**src/rtl/dmem_arbiter.sv**
```systemverilog
// dmem_arbiter: shares the single-ported data memory between core (C) and loader (L).
// Define DMEM_ARB_CORE_PRIO_EN to give the core fixed priority over the loader.
module dmem_arbiter #(
    parameter int WIDTH      = 32,
    parameter int ADDR_WIDTH = 8
) (
    input  logic                  clock,
    input  logic                  reset,
    input  logic                  c_req,
    input  logic                  c_we,
    input  logic [ADDR_WIDTH-1:0] c_addr,
    input  logic [WIDTH-1:0]      c_wdata,
    input  logic [WIDTH/8-1:0]    c_be,
    output logic                  c_gnt,
    output logic                  c_rvalid,
    output logic [WIDTH-1:0]      c_rdata,
    input  logic                  l_req,
    input  logic                  l_we,
    input  logic [ADDR_WIDTH-1:0] l_addr,
    input  logic [WIDTH-1:0]      l_wdata,
    input  logic [WIDTH/8-1:0]    l_be,
    input  logic                  l_lock,
    output logic                  l_gnt,
    output logic                  l_rvalid,
    output logic [WIDTH-1:0]      l_rdata,
    output logic                  mem_en,
    output logic                  mem_we,
    output logic [ADDR_WIDTH-1:0] mem_addr,
    output logic [WIDTH-1:0]      mem_wdata,
    output logic [WIDTH/8-1:0]    mem_be,
    input  logic [WIDTH-1:0]      mem_rdata
);

    typedef enum logic {
        RR,
        LOCK
    } state_t;

    state_t           state;
    state_t           state_nxt;
    logic             last_l;
    logic             last_l_nxt;
    logic             gnt_c;
    logic             gnt_l;
    logic             rr_c;
    logic             rr_l;
    logic             c_pend;
    logic             l_pend;
    logic [WIDTH-1:0] c_hold;
    logic [WIDTH-1:0] l_hold;

    // Round-robin pick: the port not served last wins a conflict.
    assign rr_c = c_req & (~l_req | last_l);
    assign rr_l = l_req & (~c_req | ~last_l);

    always_ff @(posedge clock) begin
        if (reset) begin
            state  <= RR;
            last_l <= 1'b1;
            c_pend <= 1'b0;
            l_pend <= 1'b0;
            c_hold <= '0;
            l_hold <= '0;
        end else begin
            state  <= state_nxt;
            last_l <= last_l_nxt;
            c_pend <= c_gnt & ~c_we;
            l_pend <= l_gnt & ~l_we;
            if (c_pend) begin
                c_hold <= mem_rdata;
            end
            if (l_pend) begin
                l_hold <= mem_rdata;
            end
        end
    end

`ifdef DMEM_ARB_CORE_PRIO_EN
    always_comb begin
        state_nxt  = state;
        last_l_nxt = last_l;
        gnt_c      = c_req;
        gnt_l      = l_req & ~c_req;
        unique case (state)
            RR: begin
                if (gnt_c) begin
                    last_l_nxt = 1'b0;
                end else if (gnt_l) begin
                    last_l_nxt = 1'b1;
                end
                if (gnt_l & l_lock) begin
                    state_nxt = LOCK;
                end
            end
            LOCK: begin
                if (!(l_req & l_lock)) begin
                    state_nxt = RR;
                end
            end
            default: state_nxt = RR;
        endcase
    end
`else
    always_comb begin
        state_nxt  = state;
        last_l_nxt = last_l;
        gnt_c      = 1'b0;
        gnt_l      = 1'b0;
        unique case (state)
            LOCK: begin
                if (l_req & l_lock) begin
                    gnt_l = 1'b1;
                end else begin
                    // Burst over: this cycle falls back to normal arbitration.
                    gnt_c = rr_c;
                    gnt_l = rr_l;
                    state_nxt = RR;
                end
            end
            RR: begin
                gnt_c = rr_c;
                gnt_l = rr_l;
                if (rr_l & l_lock) begin
                    state_nxt = LOCK;
                end
            end
            default: state_nxt = RR;
        endcase
        if (gnt_c) begin
            last_l_nxt = 1'b0;
        end else if (gnt_l) begin
            last_l_nxt = 1'b1;
        end
    end
`endif

    assign c_gnt = gnt_c & ~reset;
    assign l_gnt = gnt_l & ~reset;

    always_comb begin
        mem_en    = 1'b0;
        mem_we    = 1'b0;
        mem_addr  = '0;
        mem_wdata = '0;
        mem_be    = '0;
        unique case (1'b1)
            c_gnt: begin
                mem_en    = 1'b1;
                mem_we    = c_we;
                mem_addr  = c_addr;
                mem_wdata = c_wdata;
                mem_be    = c_be;
            end
            l_gnt: begin
                mem_en    = 1'b1;
                mem_we    = l_we;
                mem_addr  = l_addr;
                mem_wdata = l_wdata;
                mem_be    = l_be;
            end
            default: begin
                mem_en = 1'b0;
            end
        endcase
    end

    // Read data comes straight from the memory in the return cycle.
    assign c_rvalid = c_pend & ~reset;
    assign l_rvalid = l_pend & ~reset;

    always_comb begin
        c_rdata = c_hold;
        l_rdata = l_hold;
        if (reset) begin
            c_rdata = '0;
            l_rdata = '0;
        end else begin
            if (c_pend) begin
                c_rdata = mem_rdata;
            end
            if (l_pend) begin
                l_rdata = mem_rdata;
            end
        end
    end

endmodule

```
**config.mk**
```make
export PLATFORM = asap7
export DESIGN_NAME = dmem_arbiter
export DESIGN_NICKNAME = d
export VERILOG_FILES = /design/src/rtl/dmem_arbiter.sv
export SDC_FILE = /design/constraint.sdc
export NUM_CORES = 1
export LEC_CHECK = 0
export BUFFER_PORTS_ARGS = -buffer_cell BUFx2_ASAP7_75t_R
export CORE_UTILIZATION = 43
export CORNER = BC
export CTS_CLUSTER_SIZE = 14
export DETAILED_ROUTE_END_ITERATION = 8
export PLACE_DENSITY = 0.88
export RECOVER_POWER = 100
export SETUP_SLACK_MARGIN = 30.0
export SLEW_MARGIN = 20
export SYNTH_ARGS = -nofsm -noshare
export SYNTH_HDL_FRONTEND = slang
export SYNTH_SLANG_ARGS = --single-unit
```
**constraint.sdc**
```tcl
# times in ps, capacitances in fF
create_clock -name clock -period 190 [get_ports clock]
set_input_delay 19 -clock clock [delete_from_list [all_inputs] [get_ports clock]]
set_output_delay 19 -clock clock [all_outputs]
set_load 3 [all_outputs]
```
==> results by group, run 1 <==
Yosys
  • Synth warn: 1
  • Syn Inst Count: 296
  • Register area share after synthesis: 45.0%
  • #FFs+latches synth: 68
  • Post-Syn Area: between 40 and 50 um^2
  • Synth cell types: 18
  • Avg Cell Area, Syn: 0.149 um^2
  • Net Count, Synth: 423

Detailed routing
  • Wirelength, routed: 1820 um
  • Drt first pass iters: 4
  • Vias: 4759
  • Iteration-0 DRC Markers: 68
  • Routed vias/inst: 7.01
  • DRT antenna net count: 0
  • WL per Instance: between 2 and 3 um
  • # DRC: 0

Hold path
  • Hold Crit Class: input port to flop

Cells and area
  • Commonest non-fill, non-tap cell in the layout: BUFx2
  • Layout cell share with drive strength beyond 1: a little under 80%
  • Most frequent cells in the layout: BUFx2, BUFx6f, DFFHQNx1, OA211x2, NAND2x1
  • Fin nets: 727
  • Ant. Diodes: 0
  • Fin area: ~81 um^2
  • Syn-to-layout area delta: 84.0%

CTS
  • CTS tree: done
  • Reg clk slew, reported paths: a little under 30 ps
  • Clock sinks: 68
  • Worst-Skew Late Latency: 45 ps
  • Maximum root-to-sink buffer count: 2
  • CTS Buf Count: 9
  • H-tree depth: 3
  • Clock Root Buffer: BUFx2

Critical path
  • CP max FO: 11
  • Startpoint class of the critical path: flop
  • Critical Path AT: 202 ps
  • Slowest stage delay, CP: approximately 42 ps
  • CP Cell Sequence: INVx2 -> AND2x2 -> OA211x2 -> BUFx3 -> AO22x2 -> BUFx6f
  • Crit path capture type: output port
  • Slowest CP cell: DFFHQNx1
  • WS Path Type: flop to output port
  • Critical Path RT: 171 ps

Power
  • Peak supply drop: 8130 uV
  • Leak: 0.0630 uW
  • Power density cells: 17400 nW/um^2

STA
  • RSZ-0062 raised after global routing: true
  • Crit share post-route: 116%
  • Final Hold Vio Count: 0
  • Worst-Margin Slew: slightly below 90 ps
  • Final Setup Violations: 112
  • Max-slew headroom: 72.2%
  • Max-slew violations: 0
  • Fmax: 4520 MHz
  • Clk_skew: 2.73 ps
  • Final setup margin: -31.3 ps
  • Final Critical Period: 221 ps

Outcome
  • Failing checks: setup timing
  • Outcome: finished with violations

Floorplanning
  • # IOs: 241
  • Die Wd: 12.1 um
  • Die extent in y: 12.1 um
  • Core area: 100 um^2
  • Starting density of the core: 43.9%
  • Die ar.: 147 um^2
  • Site Rows: 37

Placed design
  • Post-DP Area: about 62 um^2
  • Post-DP HPWL: 1040 um
  • DP Worst Slack: 12.8 ps
  • GP Congestion: 0.690
  • Port Buf Inserts: 240

Global routing
  • Grt total ovfl: 0
  • Vias in the first global route: approximately 4600
  • GRT Overall Usage: 13.8%
  • First-pass GRT wire length: 2540 um
  • Largest net degree at the start of global routing: 65

Job
  • Max Cap Violations: 0
[area by class of cell]
| type | count | area, um^2 |
|---|---|---|
| tap | 74 | 2.16 |
| timing repair buffer | 324 | 34.8 |
| clock buffer | 14 | 1.39 |
| fill | 394 | 19.3 |
| multi-input combinational | 189 | 22.2 |
| clock inverter | 2 | 0.175 |
| inverter | 8 | 0.423 |
| sequential | 68 | 19.9 |
[critical path: cells and delay by family (launching register included)]
kind | cells | cell delay (ps)
AOI/OAI and AO/OA | 2 | 52
buffers and inverters | 3 | 45
DFF | 1 | 42
and+or+nand+nor | 1 | 16
[timing repair]
item | in CTS | in global routing
cloned | 13 | 3
hold buffers | 37 | 2
setup buffers | 14 | 7
gates resized for setup | 291 | 52
setup endpoints to repair | 112 | 113
endpoints found under the hold margin | 63 | 2
pin swaps | 88 | 46
[path summary, 6_finish.rpt]
kind / start / slack, ps / endpoint / depth (start not counted)
max: state / -31 / mem_addr[4] / 6
min: mem_rdata[10] / 5 / c_hold[10] / 3
max reg2reg: last_l / 31 / c_pend / 7
min reg2reg: c_hold[31] / 56 / c_hold[31] / 2
[registers in the layout (all words and copies together), names as in the netlist]
name    cells
c_hold     32
l_hold     32
c_pend      1
l_pend      1
last_l      1
state       1
[Yosys cell counts]
library cell / number / area (um^2)
AND2x2: 5 / 0.437
AND3x1: 1 / 0.0875
AO21x1: 2 / 0.175
AO22x1: 8 / 1.05
AO22x2: 37 / 5.39
AOI21x1: 1 / 0.117
BUFx2: 21 / 1.53
BUFx3: 3 / 0.262
BUFx6f: 7 / 1.02
DFFHQNx1: 68 / 19.8
INVx1: 6 / 0.262
INVx2: 1 / 0.0583
INVx3: 1 / 0.0729
NAND2x1: 63 / 5.51
NOR2x1: 5 / 0.437
OA211x2: 64 / 7.46
OA21x2: 2 / 0.204
OR4x2: 1 / 0.117
[layer usage]
layer / track usage [%] / vias up / wire [um]
M1: - / 1686 / -
M2: 27.0 / 2413 / 540
M3: 26.5 / 503 / 856
M4: 7.81 / 155 / 271
M5: 6.90 / 2 / 149
M6: 0 / 0 / 0
M7: 0 / - / 0
[logic make-up (layout without fill, tap and decap cells)]
family	count (synthesis)	in the layout	synth area share, %
DFF	68	68	45.0
AOI/OAI and AO/OA	114	114	32.7
buffers and inverters	39	348	7.28
and+or+nand+nor	75	75	15.0
[per-stage QoR]
step	TNS (ps)	hold slack (ps)	utilization, %	total power, uW	std cells
floorplan	0	25.8	-	782	296
global placement	0	40.4	61.7	904	587
detailed placement	0	40.8	61.7	908	587
CTS	-2106	0.574	80.5	1390	667
global route	-3241	2.63	80.8	1440	679
finish	-2468	5.22	80.8	1410	679
[power breakdown]
| part | total [uW] | internal, uW | switching [uW] |
|---|---|---|---|
| Combinational | 456 | 269 | 187 |
| Clock | 368 | 167 | 201 |
| Sequential | 587 | 572 | 15.5 |
| Total | 1410 | 1010 | 404 |
No activity file was read; power rests on OpenSTA's default activity.
==> run 2: changes to the inputs <==
- PLACE_DENSITY: 0.88 -> 0.89
==> run 2 against run 1 <==
Effect of this change:
- the run still ends with setup timing unresolved
- via count fell by 3.1%
- final cell count rose by 0.59%
- largest cell class unchanged
- critical endpoint is now mem_we
- die area did not move
- design area rose by 1.3%
- flip-flop and latch count did not move
==> results by group, run 2 (synthesized netlist as in run 1, its figures left out) <==
Outcome
  • Outcome: finished with violations
  • Failing checks: setup timing

Detailed routing
  • Wirelength, routed: approximately 1700 um
  • Routed vias/inst: 6.75
  • DRT antenna net count: 0
  • # DRC: 0
  • WL per Instance: around 2.5 um
  • Vias: 4613
  • Drt first pass iters: 4
  • Iteration-0 DRC Markers: 80

Critical path
  • Crit path capture type: output port
  • Critical Path RT: 171 ps
  • CP max FO: 12
  • WS Path Type: flop to output port
  • Reg2Reg Depth: 6
  • Reg2reg setup slack: 31 ps
  • Reg2reg end: l_pend
  • RR Startpoint: last_l
  • Startpoint class of the critical path: flop
  • Critical Path AT: 202 ps

STA
  • Final Setup Violations: 111
  • Fmax: 4530 MHz
  • Worst-Margin Slew: 76.0 ps
  • Clk_skew: about 2.7 ps
  • RSZ-0062 raised after global routing: true
  • Final setup margin: -30.9 ps
  • Max-slew violations: 0
  • Max-slew headroom: between 70% and 80%
  • Final Critical Period: 221 ps
  • Fin Setup TNS: -2016 ps
  • Crit share post-route: 116%
  • Final Hold Vio Count: 0

Global routing
  • Largest net degree at the start of global routing: 54
  • First-pass GRT wire length: 2460 um
  • Grt total ovfl: 0
  • GRT Overall Usage: 13.4%
  • Vias in the first global route: 4675

Floorplanning
  • Starting density of the core: 43.9%
  • Core area: 100 um^2
  • Die extent in y: around 12 um
  • Site Rows: 37
  • # IOs: 241
  • Die ar.: between 100 and 150 um^2
  • Die Wd: 12.1 um

Hold path
  • Hold Crit Class: input port to flop
  • Worst Hold Endpoint: c_pend
  • Hold depth: 4
  • Worst hold path startpoint: c_we

Cells and area
  • Reg area: 19.9 um^2
  • Commonest non-fill, non-tap cell in the layout: BUFx2
  • Layout cell share with drive strength beyond 1: 80.0%
  • Post-layout util: 81.8%
  • Area of the multi-input gates: 22.7 um^2
  • Filler Cells Inserted: 385
  • Ant. Diodes: 0
  • Fin nets: 732
  • Most frequent cells in the layout: BUFx2, BUFx6f, DFFHQNx1, OA211x2, AO22x2
  • Syn-to-layout area delta: 86.4%
  • Largest regs: c_hold: 32 flops, l_hold: 32 flops

CTS
  • CTS Buf Count: 9
  • Maximum root-to-sink buffer count: 2
  • Clock sinks: 68
  • Clock Root Buffer: BUFx2
  • CTS tree: done
  • Worst-Skew Late Latency: between 40 and 50 ps
  • Reg clk slew, reported paths: 21 ps
  • H-tree depth: 3

Placed design
  • Post-DP HPWL: a little over 1000 um
  • GP Congestion: 0.616
  • Port Buf Inserts: 240

Power
  • Power Total: between 1000 and 1500 uW
  • Peak supply drop: 7430 uV
  • Power density cells: 16600 nW/um^2
  • Leak: 0.0647 uW

Job
  • Max Cap Violations: 0
-- run 2: changes by cell type in the layout (fill, tap and decap cells not counted), moves of 2 or more --
cell     delta
AO22x1      +4
NAND2x2    +10
AO22x2      -4
BUFx6f      +2
NAND2x1    -10
BUFx3      +19
BUFx2      -16
-- run 2: worst max path at each step --
| stage | from | to | cells after the start |
|---|---|---|---|
| 2_1_floorplan | state | mem_wdata[0] | 6 |
| 3_3_place_gp | reset | mem_wdata[19] | 6 |
| 3_5_place_dp | reset | mem_wdata[19] | 6 |
| 4_1_cts | last_l | mem_be[1] | 6 |
| 5_1_grt | last_l | mem_wdata[9] | 6 |
| 6_report | last_l | mem_we | 6 |
-- run 2: power breakdown --
group / total [uW] / switching [uW] / leakage (uW) / internal, uW
Sequential: 588 / 16.8 / 0.0112 / 571
Clock: 316 / 183 / 0.000886 / 133
Combinational: 458 / 184 / 0.0526 / 274
-- run 2: cell type report --
class                           instances  share of cell area [%]
Sequential cell                        68                    24.2
Clock buffer                           14                    1.49
Inverter                                8                   0.533
Clock inverter                          1                  0.0888
Timing Repair Buffer                  329                    43.4
Multi-Input combinational cell        189                    27.6
Tap cell                               74                    2.63
-- run 2: routing by layer --
layer / track usage (%) / routed length, um
M2: 23.0 / 486
M3: 27.3 / 829
M4: 9.38 / 236
M5: 6.12 / 126
M6: 0 / 0
M7: 0 / 0
-- run 2: through the flow --
stage | hold WS (ps) | std cells | setup WS, ps | instance area [um^2]
6_report | 2.77 | 683 | -30.9 | 82.1
5_1_grt | 0.609 | 683 | -39.6 | 82.1
4_1_cts | 1.71 | 673 | -28.8 | 78.5
3_5_place_dp | 40.1 | 588 | 12.6 | 62.0
3_3_place_gp | 40.0 | 588 | 13.4 | 62.0
2_1_floorplan | 25.8 | 296 | 35.3 | 44.0
-- run 2: timing repair --
action,in CTS,in global routing
endpoints found under the setup margin,113,114
pin swaps,64,39
endpoints found under the hold margin,58,0
resized for setup,258,56
cloned,14,2
setup buffers,20,8
hold buffers,36,0
-- run 2: critical path, cell delays in order, from the launching register on --
cell and delay [ps]:
DFFHQNx1 43, INVx1 13, NAND2x1 9, OA211x2 33
BUFx6f 21, AO22x1 21, BUFx3 15
==> run 3: changes to the inputs <==
- SETUP_SLACK_MARGIN: 30.0 -> 2.0
==> run 3 against run 2 <==
Effect of this change:
- the flow still finishes with violations (setup timing)
- design area shrank 3.4%
- final cell count shrank 0.29%
- worst setup slack lost 0.92 ps
- die area is the same
- clock power is essentially flat
- total power shrank 1.4%
- first-iteration DRC count shrank 39%
- non-clock buffer count shrank 2
- register-to-register slack lost 12 ps
- largest cell class unchanged
==> results by group, run 3 (synthesized netlist as in run 1, its figures left out) <==
Detailed routing
  • Wirelength, routed: 1670 um
  • Vias: roughly 4600
  • M4 wire len: 232 um
  • DRT antenna net count: 0
  • Routed vias/inst: 6.69
  • Wire length on M3: approximately 820 um
  • Drt first pass iters: 4
  • WL M2: just under 500 um
  • # DRC: 0
  • WL per Instance: 2.45 um
  • Iteration-0 DRC Markers: 49

STA
  • Fin Setup TNS: -2688 ps
  • Crit share post-route: 117%
  • Fmax: roughly 4500 MHz
  • Final Critical Period: 222 ps
  • Clk_skew: 2.51 ps
  • Max-slew violations: 0
  • Hold slack: 1.88 ps
  • RSZ-0062 raised after global routing: true
  • Worst-Margin Slew: 66.5 ps
  • Final Setup Violations: 111
  • Final Hold Vio Count: 0
  • Final setup margin: -31.8 ps
  • Max-slew headroom: 79.2%

Critical path
  • Critical Path RT: 171 ps
  • CP max FO: 12
  • Reg2Reg Depth: 6
  • RR Startpoint: c_pend
  • Reg2reg setup slack: 19 ps
  • Crit path buf inv count: 3
  • Slowest stage delay, CP: 40 ps
  • Crit path capture type: output port
  • WS Path Type: flop to output port
  • CP top delay family: compound AO/OA/AOI/OAI gates
  • Startpoint class of the critical path: flop
  • CP Cell Sequence: INVx2 -> AOI21x1 -> OA211x2 -> BUFx2 -> AO22x2 -> BUFx6f
  • Critical Path AT: 203 ps
  • Reg2reg end: c_hold[12]
  • Slowest CP cell: DFFHQNx1

Floorplanning
  • Die ar.: 147 um^2
  • # IOs: 241
  • Starting density of the core: 43.9%
  • Site Rows: 37
  • Die extent in y: 12.1 um
  • Die Wd: 12.1 um
  • Core area: 100 um^2

Hold path
  • Hold Crit Class: input port to flop
  • Hold depth: 4
  • Worst hold path startpoint: l_we
  • Worst Hold Endpoint: l_pend

CTS
  • Worst-Skew Late Latency: about 44 ps
  • CTS tree: done
  • Maximum root-to-sink buffer count: 2
  • H-tree depth: 3
  • CTS Buf Count: 9
  • Clock sinks: 68
  • Clock Root Buffer: BUFx2
  • Reg clk slew, reported paths: 22 ps

Placed design
  • Post-DP HPWL: 1030 um
  • Dpl cells: between 500 and 600
  • Port Buf Inserts: between 200 and 250
  • GP Congestion: 0.616

Outcome
  • Failing checks: setup timing
  • Outcome: finished with violations

Cells and area
  • Most frequent cells in the layout: BUFx2, BUFx6f, DFFHQNx1, OA211x2, NAND2x1
  • Fin nets: 730
  • Post-layout util: 79.0%
  • Commonest non-fill, non-tap cell in the layout: BUFx2
  • Layout cell share with drive strength beyond 1: 78.7%
  • Reg area: 19.8 um^2
  • Ant. Diodes: 0
  • Area of the multi-input gates: 22.2 um^2
  • Largest regs: c_hold: 32 flops, l_hold: 32 flops
  • Filler Cells Inserted: 413
  • Syn-to-layout area delta: 80.0%
  • Final instance count without filler cells: 681

Global routing
  • First-pass GRT wire length: 2480 um
  • GRT Overall Usage: 13.4%
  • Grt total ovfl: 0
  • Largest net degree at the start of global routing: 54
  • Vias in the first global route: between 4000 and 5000

Power
  • Power density cells: 16900 nW/um^2
  • Peak supply drop: 7320 uV
  • Power Total: ~1300 uW
  • Leak: 0.0591 uW

Job
  • Max Cap Violations: 0
run 3: cell count changes in the layout (fill, tap and decap cells not counted), sizes merged:
cell,change
BUF,-2
run 3: cell type report:
cell class | instances | share of cell area, %
clock inverter | 1 | 0.0920
inverter | 8 | 0.552
sequential | 68 | 25.0
timing repair buffer | 327 | 42.0
tap | 74 | 2.72
multi-input combinational | 189 | 28.0
clock buffer | 14 | 1.54
run 3: repair_timing:
item	in CTS	in global routing
gates resized for setup	259	59
hold buffers	36	0
cloned	14	2
endpoints found under the setup margin	111	113
endpoints found under the hold margin	58	0
pin swaps	64	38
setup buffers	20	8
run 3: how the worst max path moves through the flow:
stage	start	depth (start not counted)	to	slack (ps)
3_3_place_gp	reset	6	mem_wdata[19]	13
4_1_cts	last_l	6	mem_be[1]	-29
5_1_grt	last_l	6	mem_addr[7]	-40
2_1_floorplan	state	6	mem_wdata[0]	35
3_5_place_dp	reset	6	mem_wdata[19]	13
6_report	state	6	mem_wdata[23]	-32
run 3: metal layers:
metal / share of wire (%) / GRT usage (%) / up-vias
M7: 0 / 0 / -
M5: 7.5 / 6.32 / 2
M3: 49 / 27.2 / 420
M6: 0 / 0 / 0
M4: 14 / 8.84 / 162
M1: - / - / 1691
M2: 29 / 23.5 / 2282
run 3: through the flow:
| step | setup slack [ps] | area (um^2) |
|---|---|---|
| final | -31.8 | 79.3 |
| after global placement | 13.4 | 62.0 |
| after CTS | -28.8 | 78.6 |
| after global routing | -39.8 | 79.3 |
| after floorplan | 35.3 | 44.0 |
| after detailed placement | 12.6 | 62.0 |
run 3: worst min-delay path, cell delays in order:
cell and delay (ps):
BUFx2 10, BUFx2 12, INVx1 4, AND2x2 14
run 3: power by group:
| group | internal (uW) | leakage [uW] | total, uW | switching [uW] |
|---|---|---|---|---|
| registers | 571 | 0.0111 | 587 | 15.2 |
| clock network | 133 | 0.000886 | 316 | 183 |
| logic | 259 | 0.0471 | 440 | 181 |
